File: config.mk
export PLATFORM = asap7
export DESIGN_NAME = fetch_pc_stage
export DESIGN_NICKNAME = d
export VERILOG_FILES = /design/src/rtl/fetch_pc_stage.sv
export SDC_FILE = /design/constraint.sdc
export NUM_CORES = 1
export LEC_CHECK = 0
export BUFFER_PORTS_ARGS = -buffer_cell BUFx4_ASAP7_75t_R
export CAP_MARGIN = 10
export CORE_MARGIN = 0.5
export CORE_UTILIZATION = 50
export CORNER = BC
export CTS_CLUSTER_DIAMETER = 25
export DETAILED_ROUTE_END_ITERATION = 12
export PLACE_DENSITY = 0.8
export SLEW_MARGIN = 20
export SYNTH_ARGS = -nofsm -noshare
export SYNTH_HDL_FRONTEND = slang
export SYNTH_SLANG_ARGS = --single-unit
File: constraint.sdc
# times in ps, capacitances in fF
create_clock -name clk -period 1530 [get_ports clk]
set_input_delay 306 -clock clk [delete_from_list [all_inputs] [get_ports clk]]
set_output_delay 306 -clock clk [all_outputs]
set_load 1 [all_outputs]
File: src/rtl/fetch_pc_stage.sv
// rtl/fetch_pc_stage.sv - fetch PC sequencer and IF/ID pipeline register
// Optional perf counters are built only when FETCH_PERF_CNT_EN is defined.
module fetch_pc_stage #(
  parameter logic [31:0] RESET_PC  = 32'h0000_0000,
  parameter logic [31:0] NOP_INSTR = 32'h0000_0013
) (
  input  logic        clk,
  input  logic        reset,
  input  logic        stall_f,
  input  logic        stall_d,
  input  logic        flush_d,
  input  logic        eval_branch,
  input  logic        predict_branch,
  input  logic [31:0] target_final,
  input  logic [31:0] instr_f,
  output logic [31:0] pc_f,
  output logic [31:0] instr_d,
  output logic [31:0] pc_d,
  output logic [31:0] pc_plus4_d,
  output logic        pred_taken_d,
  output logic [31:0] pred_target_d,
  output logic        valid_d,
  output logic        misalign_err,
  output logic [31:0] pred_taken_cnt,
  output logic [31:0] redirect_cnt
);

  logic [31:0] pc_f_q, pc_f_d;
  logic [31:0] instr_d_q, instr_d_d;
  logic [31:0] pc_d_q, pc_d_d;
  logic [31:0] pc_plus4_d_q, pc_plus4_d_d;
  logic        pred_taken_d_q, pred_taken_d_d;
  logic [31:0] pred_target_d_q, pred_target_d_d;
  logic        valid_d_q, valid_d_d;
  logic        misalign_err_q, misalign_err_d;

  logic [31:0] pc_plus4_f;
  logic [31:0] target_aligned;
  logic        target_taken;
  logic        id_clear;
  logic        id_load;

  assign pc_plus4_f     = pc_f_q + 32'd4;
  assign target_aligned = {target_final[31:2], 2'b00};
  // A redirect overrides stall_f; a prediction only counts when the PC actually moves.
  assign target_taken   = eval_branch | (predict_branch & ~stall_f);
  assign id_clear       = eval_branch | flush_d;
  assign id_load        = ~id_clear & ~stall_d;

  always_comb begin
    pc_f_d         = pc_f_q;
    misalign_err_d = misalign_err_q;
    if (eval_branch) begin
      pc_f_d = target_aligned;
    end else if (!stall_f) begin
      pc_f_d = predict_branch ? target_aligned : pc_plus4_f;
    end
    if (target_taken && (target_final[1:0] != 2'b00)) begin
      misalign_err_d = 1'b1;
    end
  end

  always_comb begin
    instr_d_d       = instr_d_q;
    pc_d_d          = pc_d_q;
    pc_plus4_d_d    = pc_plus4_d_q;
    pred_taken_d_d  = pred_taken_d_q;
    pred_target_d_d = pred_target_d_q;
    valid_d_d       = valid_d_q;
    if (id_clear) begin
      instr_d_d       = NOP_INSTR;
      pc_d_d          = pc_f_q;
      pc_plus4_d_d    = pc_plus4_f;
      pred_taken_d_d  = 1'b0;
      pred_target_d_d = 32'h0;
      valid_d_d       = 1'b0;
    end else if (id_load) begin
      instr_d_d       = instr_f;
      pc_d_d          = pc_f_q;
      pc_plus4_d_d    = pc_plus4_f;
      pred_taken_d_d  = predict_branch;
      pred_target_d_d = target_final;
      valid_d_d       = 1'b1;
    end
  end

  always_ff @(posedge clk or posedge reset) begin
    if (reset) begin
      pc_f_q          <= RESET_PC;
      instr_d_q       <= NOP_INSTR;
      pc_d_q          <= 32'h0;
      pc_plus4_d_q    <= 32'h0;
      pred_taken_d_q  <= 1'b0;
      pred_target_d_q <= 32'h0;
      valid_d_q       <= 1'b0;
      misalign_err_q  <= 1'b0;
    end else begin
      pc_f_q          <= pc_f_d;
      instr_d_q       <= instr_d_d;
      pc_d_q          <= pc_d_d;
      pc_plus4_d_q    <= pc_plus4_d_d;
      pred_taken_d_q  <= pred_taken_d_d;
      pred_target_d_q <= pred_target_d_d;
      valid_d_q       <= valid_d_d;
      misalign_err_q  <= misalign_err_d;
    end
  end

`ifdef FETCH_PERF_CNT_EN
  logic [31:0] pred_taken_cnt_q, pred_taken_cnt_d;
  logic [31:0] redirect_cnt_q, redirect_cnt_d;

  always_comb begin
    pred_taken_cnt_d = pred_taken_cnt_q;
    redirect_cnt_d   = redirect_cnt_q;
    if (id_load && predict_branch) pred_taken_cnt_d = pred_taken_cnt_q + 32'd1;
    if (eval_branch)               redirect_cnt_d   = redirect_cnt_q + 32'd1;
  end

  always_ff @(posedge clk or posedge reset) begin
    if (reset) begin
      pred_taken_cnt_q <= 32'h0;
      redirect_cnt_q   <= 32'h0;
    end else begin
      pred_taken_cnt_q <= pred_taken_cnt_d;
      redirect_cnt_q   <= redirect_cnt_d;
    end
  end

  assign pred_taken_cnt = pred_taken_cnt_q;
  assign redirect_cnt   = redirect_cnt_q;
`else
  assign pred_taken_cnt = 32'h0;
  assign redirect_cnt   = 32'h0;
`endif

  assign pc_f          = pc_f_q;
  assign instr_d       = instr_d_q;
  assign pc_d          = pc_d_q;
  assign pc_plus4_d    = pc_plus4_d_q;
  assign pred_taken_d  = pred_taken_d_q;
  assign pred_target_d = pred_target_d_q;
  assign valid_d       = valid_d_q;
  assign misalign_err  = misalign_err_q;

endmodule

==> impl_results.md, run 1 <==
* Top cells by area, synth: DFFASRHQNx1 53%, AO22x1 7.4%, BUFx2 7.2%, INVx1 6.5%, OR3x1 3.6%
* Cells after Synth at 764
* Simple-gate share of the synthesized area at 0.100
* Pins Over Slew Limit at 0
* Type of origin of the critical path: input port
* Max cap viols at 0
* Vias per cell at 6.66
* DRT M2 WL at roughly 830 um
* Die Area at 255 um2
* Vias in the first global route at ~7700
* CTS Buf Count at 17
* Clk_skew at 4.29 ps
* Routed length per instance at about 2 um
* Hold Path End: instr_d[0]$_DFFE_PP1P_
* Share of the synthesized area in the top cell type at 0.532
* Hold Slack at 38.5 ps
* Arrival @ worst endpoint at 664 ps
* Worst hold path cell count at 1
* Chip height at 16.0 um
* Reg2reg start: pc_f[2]$_DFFE_PP0P_
* Worst skew pair latency at around 63 ps
* DRT iter0 DRCs at 237
* Crit end category: flip-flop
* Final setup violation count at 0
* Dominant combinational cell family by area after synthesis: compound AO/OA/AOI/OAI gates
* First drt pass iteration count at 4
* FP Rows at 55
* Max-slew headroom at 0.372
* H-tree Lvls at 4
* Post-CTS Repair Setup Buffers at 0
* Synth Warn # at 1
* Post-CTS resize count at 0
* Gp weighted congestion at 0.560
* Xor-xnor portion of the synthesized cell area at 0.0295
* Post-DP HPWL at 1820 um
* Setup CP Type: input port to flip-flop
* Footprint of the multi-input gates at approximately 36 um2
* RSZ-0062 raised after global routing: false
* Cell Area, Synth at about 110 um2
* Count of different cell masters after synthesis at 34
* Design Area, Final at roughly 150 um2
* Hold Path Origin: instr_d[0]$_DFFE_PP1P_
* Largest net degree at the start of global routing at 75
* Vias at between 8000 and 9000
* Sequential cell area at 59.5 um2
* Fill cells at 1200
* Endpoints failing hold at 0
* Synth Register Bits at 157
* Remaining global-route overflow at 0
* Worst vdd ir at 1.00 mV
* Overall Global Routing Usage at 0.123
* Critical path, cell by cell: BUFx4, INVx1, NOR2x2, BUFx3, AND2x2, AO21x1
* CTS tree: done
* Fin nets at roughly 1200
* PwrDens at between 2000 and 2500 nW/um2
* Syn Area/Cell at 0.146 um2
* WL final at 2540 um
* Initial core utilization at 0.505
* Hold Buf Count CTS at 0
* Core region area at 221 um2
* First-pass GRT wire length at between 3000 and 4000 um
* Share of layout cells above drive strength 1 at 0.335
* R2r setup slk at about 1300 ps
* Outcome: finished clean
* Post-synth ARST share at 1.00
* Remaining antenna violation count at 0
* CTS clk-pin slew, worst paths at 13 ps
* P&R area growth vs syn at 30.1%
* CTS root buffer: BUFx4
* Min Tclk post-route at a little over 600 ps
* Crit path max fanout at 74
* Post-synth top flop: DFFASRHQNx1
* Worst r2r path cells at 5
* Placed inst area at 141 um2
* Slowest library cell on the worst path: NOR2x2
* Max clock buf depth at 2
* Die Width at 16.0 um
* # IOs at roughly 300
* Worst path max stage delay at 92 ps
* FF-to-FF End: pc_f[23]$_DFFE_PP0P_
* Largest area contributor in the netlist: DFFASRHQNx1
* Period utilization at 0.399
* Setup TNS at 0 ps
* FMAX at 1.64 GHz
* Sequential area share after synthesis at 0.532
* Compound-Gate Fraction of Synth Area at 0.195
* Leakage at 67.0 nW
* Diode count at 0
* Buffers on Ports at 227
* Non-filler cells in the finished layout at 1249
* Post-synthesis adder-cell area fraction at 0
* Placed cells at 1217
* Tightest Hold Check Type: flip-flop to flip-flop
* Wire length on M4 at ~330 um
* Total clock sinks at between 150 and 200
* # DRC at 0
* Slew at the pin with the worst max-slew slack at approximately 200 ps
* M3 WL at 1220 um
* Worst EP required at 1583 ps
[layout make-up]
class / count / area share
Tap cell: 110 / 0.0220
Tie cell: 227 / 0.0682
Timing Repair Buffer: 232 / 0.165
Clock inverter: 12 / 0.00711
Multi-Input combinational cell: 322 / 0.250
Sequential cell: 157 / 0.409
Inverter: 169 / 0.0512
Clock buffer: 20 / 0.0269
[metal layers]
layer,share of wire,global-route usage,up-vias
M1,-,-,2929
M2,0.33,0.280,4464
M3,0.48,0.240,721
M4,0.13,0.0439,209
M5,0.062,0.0458,0
M6,0,0,0
M7,0,0,-
[cells in the mapped netlist (6+ instances only)]
| master | count |
|---|---|
| AND2x2 | 28 |
| AND3x1 | 9 |
| AO21x1 | 38 |
| AO222x2 | 17 |
| AO22x1 | 63 |
| AO32x1 | 7 |
| BUFx2 | 111 |
| DFFASRHQNx1 | 157 |
| INVx1 | 167 |
| NAND2x1 | 6 |
| OA21x2 | 37 |
| OR2x2 | 8 |
| OR3x1 | 46 |
| OR4x1 | 11 |
| XNOR2x1 | 6 |
| XNOR2x2 | 13 |
[critical path, delay by kind of cell]
family                 cells  cell delay, ps
AO/OA/AOI/OAI              1              16
buffers and inverters      3             147
AND/OR/NAND/NOR            2             133
[power breakdown]
part	switching [W]	total (W)	internal, W
combinational	0.0000387	0.0000843	0.0000455
clock	0.0000641	0.000140	0.0000760
sequential	0.00000728	0.000136	0.000128
total	0.000110	0.000360	0.000250
[kinds of logic after synthesis]
group           Yosys count
compound gates          180
xor+xnor                 20
buf+inv                 283
flops                   157
other cells               2
simple gates            122
[per-stage QoR]
step,util,setup WS [ps],total power [W]
floorplan,-,814,0.000191
CTS,0.657,957,0.000361
global route,0.657,928,0.000370
detailed placement,0.635,896,0.000222
finish,0.657,919,0.000360
global placement,0.632,898,0.000221
[placed cells by master, fill, tap and decap left out, types with 8 or more instances in the layout]
master	synthesis	routed
BUFx4	0	228
INVx1	167	166
DFFASRHQNx1	157	157
TIEHIx1	1	157
TIELOx1	1	70
AO22x1	63	63
OR3x1	46	46
AO21x1	38	38
OA21x2	37	37
AND2x2	28	28
AO222x2	17	17
BUFx10	0	16
XNOR2x2	13	13
OR4x1	11	11
AND3x1	9	9
OR2x2	8	8
[worst max path at each step]
stage	start	to	depth (start not counted)
5_1_grt	stall_d	pc_plus4_d[21]$_DFFE_PP0P_	6
3_3_place_gp	stall_d	pc_plus4_d[28]$_DFFE_PP0P_	6
3_5_place_dp	stall_d	pc_plus4_d[26]$_DFFE_PP0P_	6
2_1_floorplan	reset	instr_d[0]$_DFFE_PP1P_	1
4_1_cts	stall_d	pc_plus4_d[26]$_DFFE_PP0P_	6
6_report	stall_d	pc_plus4_d[21]$_DFFE_PP0P_	6
[state kept, by name, summed over array words and instances (netlist names)]
signal	count
pc_d	30
pred_taken_d	1
misalign_err	1
pc_plus4_d	30
instr_d	32
pc_f	30
pred_target_d	32
valid_d	1
No activity file was read; power rests on OpenSTA's default activity.
==> run 2, diff against run 1 <==
==> constraint.sdc (replaced) <==
# times in ps, capacitances in fF
create_clock -name clk -period 580 [get_ports clk]
set_input_delay 116 -clock clk [delete_from_list [all_inputs] [get_ports clk]]
set_output_delay 116 -clock clk [all_outputs]
set_load 1 [all_outputs]
==> impl_results.md, run 2 (synthesis results as in run 1) <==
* Worst hold path cell count at 1 (unchanged)
* Post-CTS resize count at 0 (unchanged)
* Die Width at 16.0 um (unchanged)
* Hold Path End: instr_d[4]$_DFFE_PP1P_
* First drt pass iteration count at 4 (unchanged)
* DRT iter0 DRCs at 261 (+10%)
* Worst r2r path cells at 5 (unchanged)
* Non-filler cells in the finished layout at 1251 (+0.16%)
* Slew at the pin with the worst max-slew slack at 158 ps (-42.9 ps)
* Pins Over Slew Limit at 0 (unchanged)
* Fill cells at 1135 (-5.4%)
* Slowest library cell on the worst path: NOR2x2
* Setup CP Type: input port to flip-flop
* Core region area at 221 um2 (unchanged)
* Clk_skew at 3.57 ps (-0.725 ps)
* Reg2reg start: pc_f[2]$_DFFE_PP0P_
* Diode count at 0 (unchanged)
* Overall Global Routing Usage at 0.121 (-0.00187)
* CTS clk-pin slew, worst paths at 12 ps (about the same)
* Crit path max fanout at 50 (-32%)
* Critical path, cell by cell: BUFx4, OR2x2, NOR2x2, BUFx6f, AO22x1
* Largest net degree at the start of global routing at 52 (-31%)
* Post-DP HPWL at 1840 um (+0.64%)
* Crit end category: flip-flop
* Setup TNS at 0 ps (unchanged)
* First-pass GRT wire length at 3860 um (-1.2%)
* Max-slew headroom at 0.506 (+0.134)
* Min Tclk post-route at about 320 ps
* Hold Path Origin: instr_d[4]$_DFFE_PP1P_
* FMAX at 3.08 GHz
* Internal power at 0.000710 W (+180%)
* R2r setup slk at 313 ps (-952 ps)
* Vias in the first global route at 7568 (-2.0%)
* Switching part of the total at 0.284 (-0.0218)
* H-tree Lvls at 4 (unchanged)
* Type of origin of the critical path: input port
* Vias per cell at 6.81 (+2.3%)
* Gp weighted congestion at 0.551 (-1.5%)
* Routed length per instance at 2.04 um (+0.19%)
* P&R area growth vs syn at 31.0%
* Remaining antenna violation count at 0 (unchanged)
* Period utilization at 0.560
* CP delay by family, top: simple AND/OR/NAND/NOR gates
* FP Rows at 55 (unchanged)
* Share of layout cells above drive strength 1 at 0.336 (+0.00117)
* Max cap viols at 0 (unchanged)
* Post-CTS Repair Setup Buffers at 0 (unchanged)
* Leakage at 68.1 nW (+1.6%)
* PwrDens at 6770 nW/um2 (+170%)
* Buffers on Ports at 227 (unchanged)
* Initial core utilization at 0.505 (unchanged)
* CTS root buffer: BUFx4
* Remaining global-route overflow at 0 (unchanged)
* CTS Buf Count at 17 (unchanged)
* Vias at 8524 (+2.4%)
* Clock share of power at 0.415 (+0.026)
* Combinational fraction of design power at 0.225 (-0.009)
* Commonest cells after routing, fill and taps aside: 228 x BUFx4, 166 x INVx1, 157 x DFFASRHQNx1, 157 x TIEHIx1, 70 x TIELOx1
* # IOs at 298 (unchanged)
* Chip height at 16.0 um (unchanged)
* FF-to-FF End: pc_f[23]$_DFFE_PP0P_
* Total clock sinks at 157 (unchanged)
* Worst path max stage delay at 69 ps (-22 ps)
* Fin nets at 1199 (+0.17%)
* Max clock buf depth at 2 (unchanged)
* Final setup violation count at 0 (unchanged)
* Die Area at 255 um2 (unchanged)
* Endpoints failing hold at 0 (unchanged)
* Most common cell after layout, fill and taps aside: BUFx4
* Worst path buffer plus inverter count at 2 (-1)
* Placed cells at 1219 (+0.16%)
* RSZ-0062 raised after global routing: false
* Final core occ at 0.662 (+0.00448)
* Worst skew pair latency at 62 ps (about the same)
* Outcome: finished clean
* Worst EP required at 624 ps (-959 ps)
* WL final at 2550 um (+0.35%)
* CTS tree: done
* Worst vdd ir at 3.18 mV (+220%)
* # DRC at 0 (unchanged)
* Arrival @ worst endpoint at 369 ps (-295 ps)
* Sequential share of power at 0.360 (-0.017)
* NetSw at 0.000282 W (+160%)
* Hold Buf Count CTS at 0 (unchanged)
* Tightest Hold Check Type: flip-flop to flip-flop
run 2: cell types whose count changed in the layout (fill, tap and decap cells not counted):
cell	before	now
INVx3	6	4
BUFx12	2	5
BUFx6f	0	2
BUFx8	0	3
INVx4	3	1
INVx5	4	2
run 2: power groups by stage:
stage	Combinational, W	Clock, W	Sequential (W)
CTS	0.000223	0.000413	0.000358
global placement	0.000219	0	0.000364
finish	0.000223	0.000411	0.000357
detailed placement	0.000222	0	0.000364
global route	0.000233	0.000424	0.000359
floorplan	0.000140	0	0.000363
run 2: worst max-delay path by stage:
stage | start | endpoint | slack (ps) | cells after the start
finish | eval_branch | instr_d[7]$_DFFE_PP0P_ | 255 | 5
global route | eval_branch | pc_plus4_d[10]$_DFFE_PP0P_ | 254 | 6
CTS | eval_branch | pc_plus4_d[29]$_DFFE_PP0P_ | 268 | 6
detailed placement | eval_branch | pc_plus4_d[10]$_DFFE_PP0P_ | 211 | 6
global placement | eval_branch | pc_plus4_d[10]$_DFFE_PP0P_ | 215 | 6
floorplan | reset | instr_d[0]$_DFFE_PP1P_ | 54 | 1
run 2: through the flow:
step / hold slack [ps] / setup slack (ps) / total power, W / instance area [um2]
CTS: 39.1 / 268 / 0.000993 / 146
global placement: 38.4 / 215 / 0.000582 / 140
floorplan: 37.2 / 54.1 / 0.000503 / 122
finish: 39.0 / 255 / 0.000992 / 146
global route: 40.5 / 254 / 0.00102 / 146
detailed placement: 38.8 / 211 / 0.000586 / 141
run 2: cell type report:
type | count | area, um2 | area share
Clock buffer | 26 | 5.13 | 0.0350
Clock inverter | 6 | 0.510 | 0.00348
Inverter | 169 | 7.45 | 0.0509
Multi-Input combinational cell | 322 | 36.4 | 0.248
Sequential cell | 157 | 59.5 | 0.406
Tap cell | 110 | 3.21 | 0.0219
Tie cell | 227 | 9.93 | 0.0678
Timing Repair Buffer | 234 | 24.4 | 0.166
run 2: layer usage:
metal,up-vias,part of all wire,wire (um),GRT usage
M1,2934,-,-,-
M2,4561,0.34,865,0.296
M3,812,0.47,1210,0.235
M4,217,0.13,328,0.0291
M5,0,0.058,148,0.0404
M6,0,0,0,0
M7,-,0,0,0
==> run 3, diff against run 2 <==
--- a/config.mk
+++ b/config.mk
@@ -8,11 +8,11 @@
 export BUFFER_PORTS_ARGS = -buffer_cell BUFx4_ASAP7_75t_R
 export CAP_MARGIN = 10
 export CORE_MARGIN = 0.5
-export CORE_UTILIZATION = 50
+export CORE_UTILIZATION = 47
 export CORNER = BC
 export CTS_CLUSTER_DIAMETER = 25
 export DETAILED_ROUTE_END_ITERATION = 12
-export PLACE_DENSITY = 0.8
+export PLACE_DENSITY = 0.79
 export SLEW_MARGIN = 20
 export SYNTH_ARGS = -nofsm -noshare
 export SYNTH_HDL_FRONTEND = slang
==> constraint.sdc (replaced) <==
# times in ps, capacitances in fF
create_clock -name clk -period 280 [get_ports clk]
set_input_delay 56 -clock clk [delete_from_list [all_inputs] [get_ports clk]]
set_output_delay 56 -clock clk [all_outputs]
set_load 1 [all_outputs]
==> impl_results.md, run 3 (synthesis results as in run 1) <==
* Arrival @ worst endpoint at 302 ps (-67 ps)
* PwrDens at 13500 nW/um2 (+99%)
* Slew at the pin with the worst max-slew slack at 144 ps (-14.1 ps)
* Vias per cell at 6.67 (-2.2%)
* Max cap viols at 0 (unchanged)
* Outcome: finished clean
* CTS root buffer: BUFx4
* # DRC at 0 (unchanged)
* Most common cell after layout, fill and taps aside: BUFx4
* Min Tclk post-route at 256 ps
* Sequential cell area at 59.5 um2 (unchanged)
* H-tree Lvls at 4 (unchanged)
* Diode count at 0 (unchanged)
* Type of origin of the critical path: flip-flop
* Crit end category: flip-flop
* Worst skew pair latency at 62 ps (about the same)
* M3 track demand over resource at 0.228 (-0.00761)
* Endpoints failing hold at 0 (unchanged)
* GRT M2 Usage at 0.272 (-0.0240)
* Post-CTS resize count at 0 (unchanged)
* Total clock sinks at 157 (unchanged)
* Final setup violation count at 0 (unchanged)
* Core region area at 232 um2 (+4.8%)
* Die Area at 270 um2 (+6.0%)
* Clk_skew at 3.61 ps (+0.0479 ps)
* FP Rows at 56 (+1.8%)
* RSZ-0062 raised after global routing: false
* Leakage at 68.2 nW (+0.27%)
* Gp weighted congestion at 0.557 (+1.1%)
* Overall Global Routing Usage at 0.116 (-0.00496)
* WL final at 2610 um (+2.2%)
* Initial core utilization at 0.482 (-0.0230)
* Post-DP HPWL at 1920 um (+4.8%)
* R2r setup slk at 24 ps (-289 ps)
* Worst EP required at 327 ps (-298 ps)
* CTS tree: done
* Pins Over Slew Limit at 0 (unchanged)
* Routed length per instance at 2.06 um (+1.2%)
* Worst vdd ir at 5.72 mV (+80%)
* Footprint of the multi-input gates at 36.4 um2 (unchanged)
* Hold Slack at 4.81 ps (-34.2 ps)
* Commonest cells after routing, fill and taps aside: 228 x BUFx4, 166 x INVx1, 157 x DFFASRHQNx1, 157 x TIEHIx1, 70 x TIELOx1
* P&R area growth vs syn at 31.3%
* Remaining global-route overflow at 0 (unchanged)
* FMAX at 3.91 GHz
* CTS clk-pin slew, worst paths at 13 ps (about the same)
* CTS Buf Count at 17 (unchanged)
* Setup CP Type: flip-flop to flip-flop
* Buffers on Ports at 227 (unchanged)
* Hold Buf Count CTS at 0 (unchanged)
* First-pass GRT wire length at 3960 um (+2.6%)
* Die Width at 16.4 um (+2.9%)
* Max-slew headroom at 0.550 (+0.0441)
* Largest net degree at the start of global routing at 66 (+27%)
* Fin nets at 1209 (+0.83%)
* Chip height at 16.4 um (+2.9%)
* GRT busiest layer: M2
* Post-CTS Repair Setup Buffers at 0 (unchanged)
* First drt pass iteration count at 4 (unchanged)
* Max clock buf depth at 2 (unchanged)
* Share of layout cells above drive strength 1 at 0.341 (+0.00577)
* Crit path max fanout at 8 (-84%)
* # IOs at 298 (unchanged)
* Fill cells at 1232 (+8.5%)
* Remaining antenna violation count at 0 (unchanged)
* Tightest Hold Check Type: input port to asynchronous set/reset pin
* Period utilization at 0.914
* Vias at 8418 (-1.2%)
* DRT iter0 DRCs at 212 (-19%)
* M4 Use GR at 0.0372 (+0.00817)
* Vias in the first global route at 7697 (+1.7%)
* Setup TNS at 0 ps (unchanged)
run 3: path summary, 6_finish.rpt:
path	from	to	cells after the start
min in group clk	stall_d	valid_d$_DFFE_PP0P_	2
max in group asynchronous	reset	pc_plus4_d[14]$_DFFE_PP0P_	3
worst max register to register	pc_f[5]$_DFFE_PP0P_	pc_f[23]$_DFFE_PP0P_	5
worst min register to register	instr_d[4]$_DFFE_PP1P_	instr_d[4]$_DFFE_PP1P_	1
worst min-delay path	reset	instr_d[10]$_DFFE_PP0P_	2
worst max-delay path	pc_f[5]$_DFFE_PP0P_	pc_f[23]$_DFFE_PP0P_	5
run 3: report_power, final:
part,switching [W],internal [W],total (W)
Combinational,0.000216,0.000252,0.000467
Clock,0.000336,0.000435,0.000771
Sequential,0.0000380,0.000701,0.000739
run 3: area by class of cell:
cell class / instances / area share
sequential: 157 / 0.406
multi-input combinational: 322 / 0.248
timing repair buffer: 244 / 0.172
tie: 227 / 0.0677
inverter: 169 / 0.0508
clock buffer: 24 / 0.0293
tap: 112 / 0.0223
clock inverter: 8 / 0.00467
run 3: routing by layer:
| layer | wire length (um) | share of wire |
|---|---|---|
| M2 | 882 | 0.34 |
| M6 | 0 | 0 |
| M4 | 326 | 0.13 |
| M5 | 160 | 0.061 |
| M3 | 1240 | 0.48 |
| M7 | 0 | 0 |
run 3: worst max-delay path, stage by stage (launching register included):
cell,delay [ps]
DFFASRHQNx1,52
OR5x2,52
OR5x1,56
OR3x1,42
OAI21x1,16
AO222x2,22
run 3: metrics by stage:
step                      worst slack [ps]  cell area (um2)  total power [W]  utilization  std cells
after global routing                  21.0              147          0.00203        0.633       1263
after CTS                             27.7              147          0.00198        0.633       1263
after global placement                33.6              142          0.00121        0.611       1231
final                                 24.1              147          0.00198        0.633       1263
after floorplan                       16.2              122          0.00104            -        989
after detailed placement              31.4              142          0.00122        0.611       1231
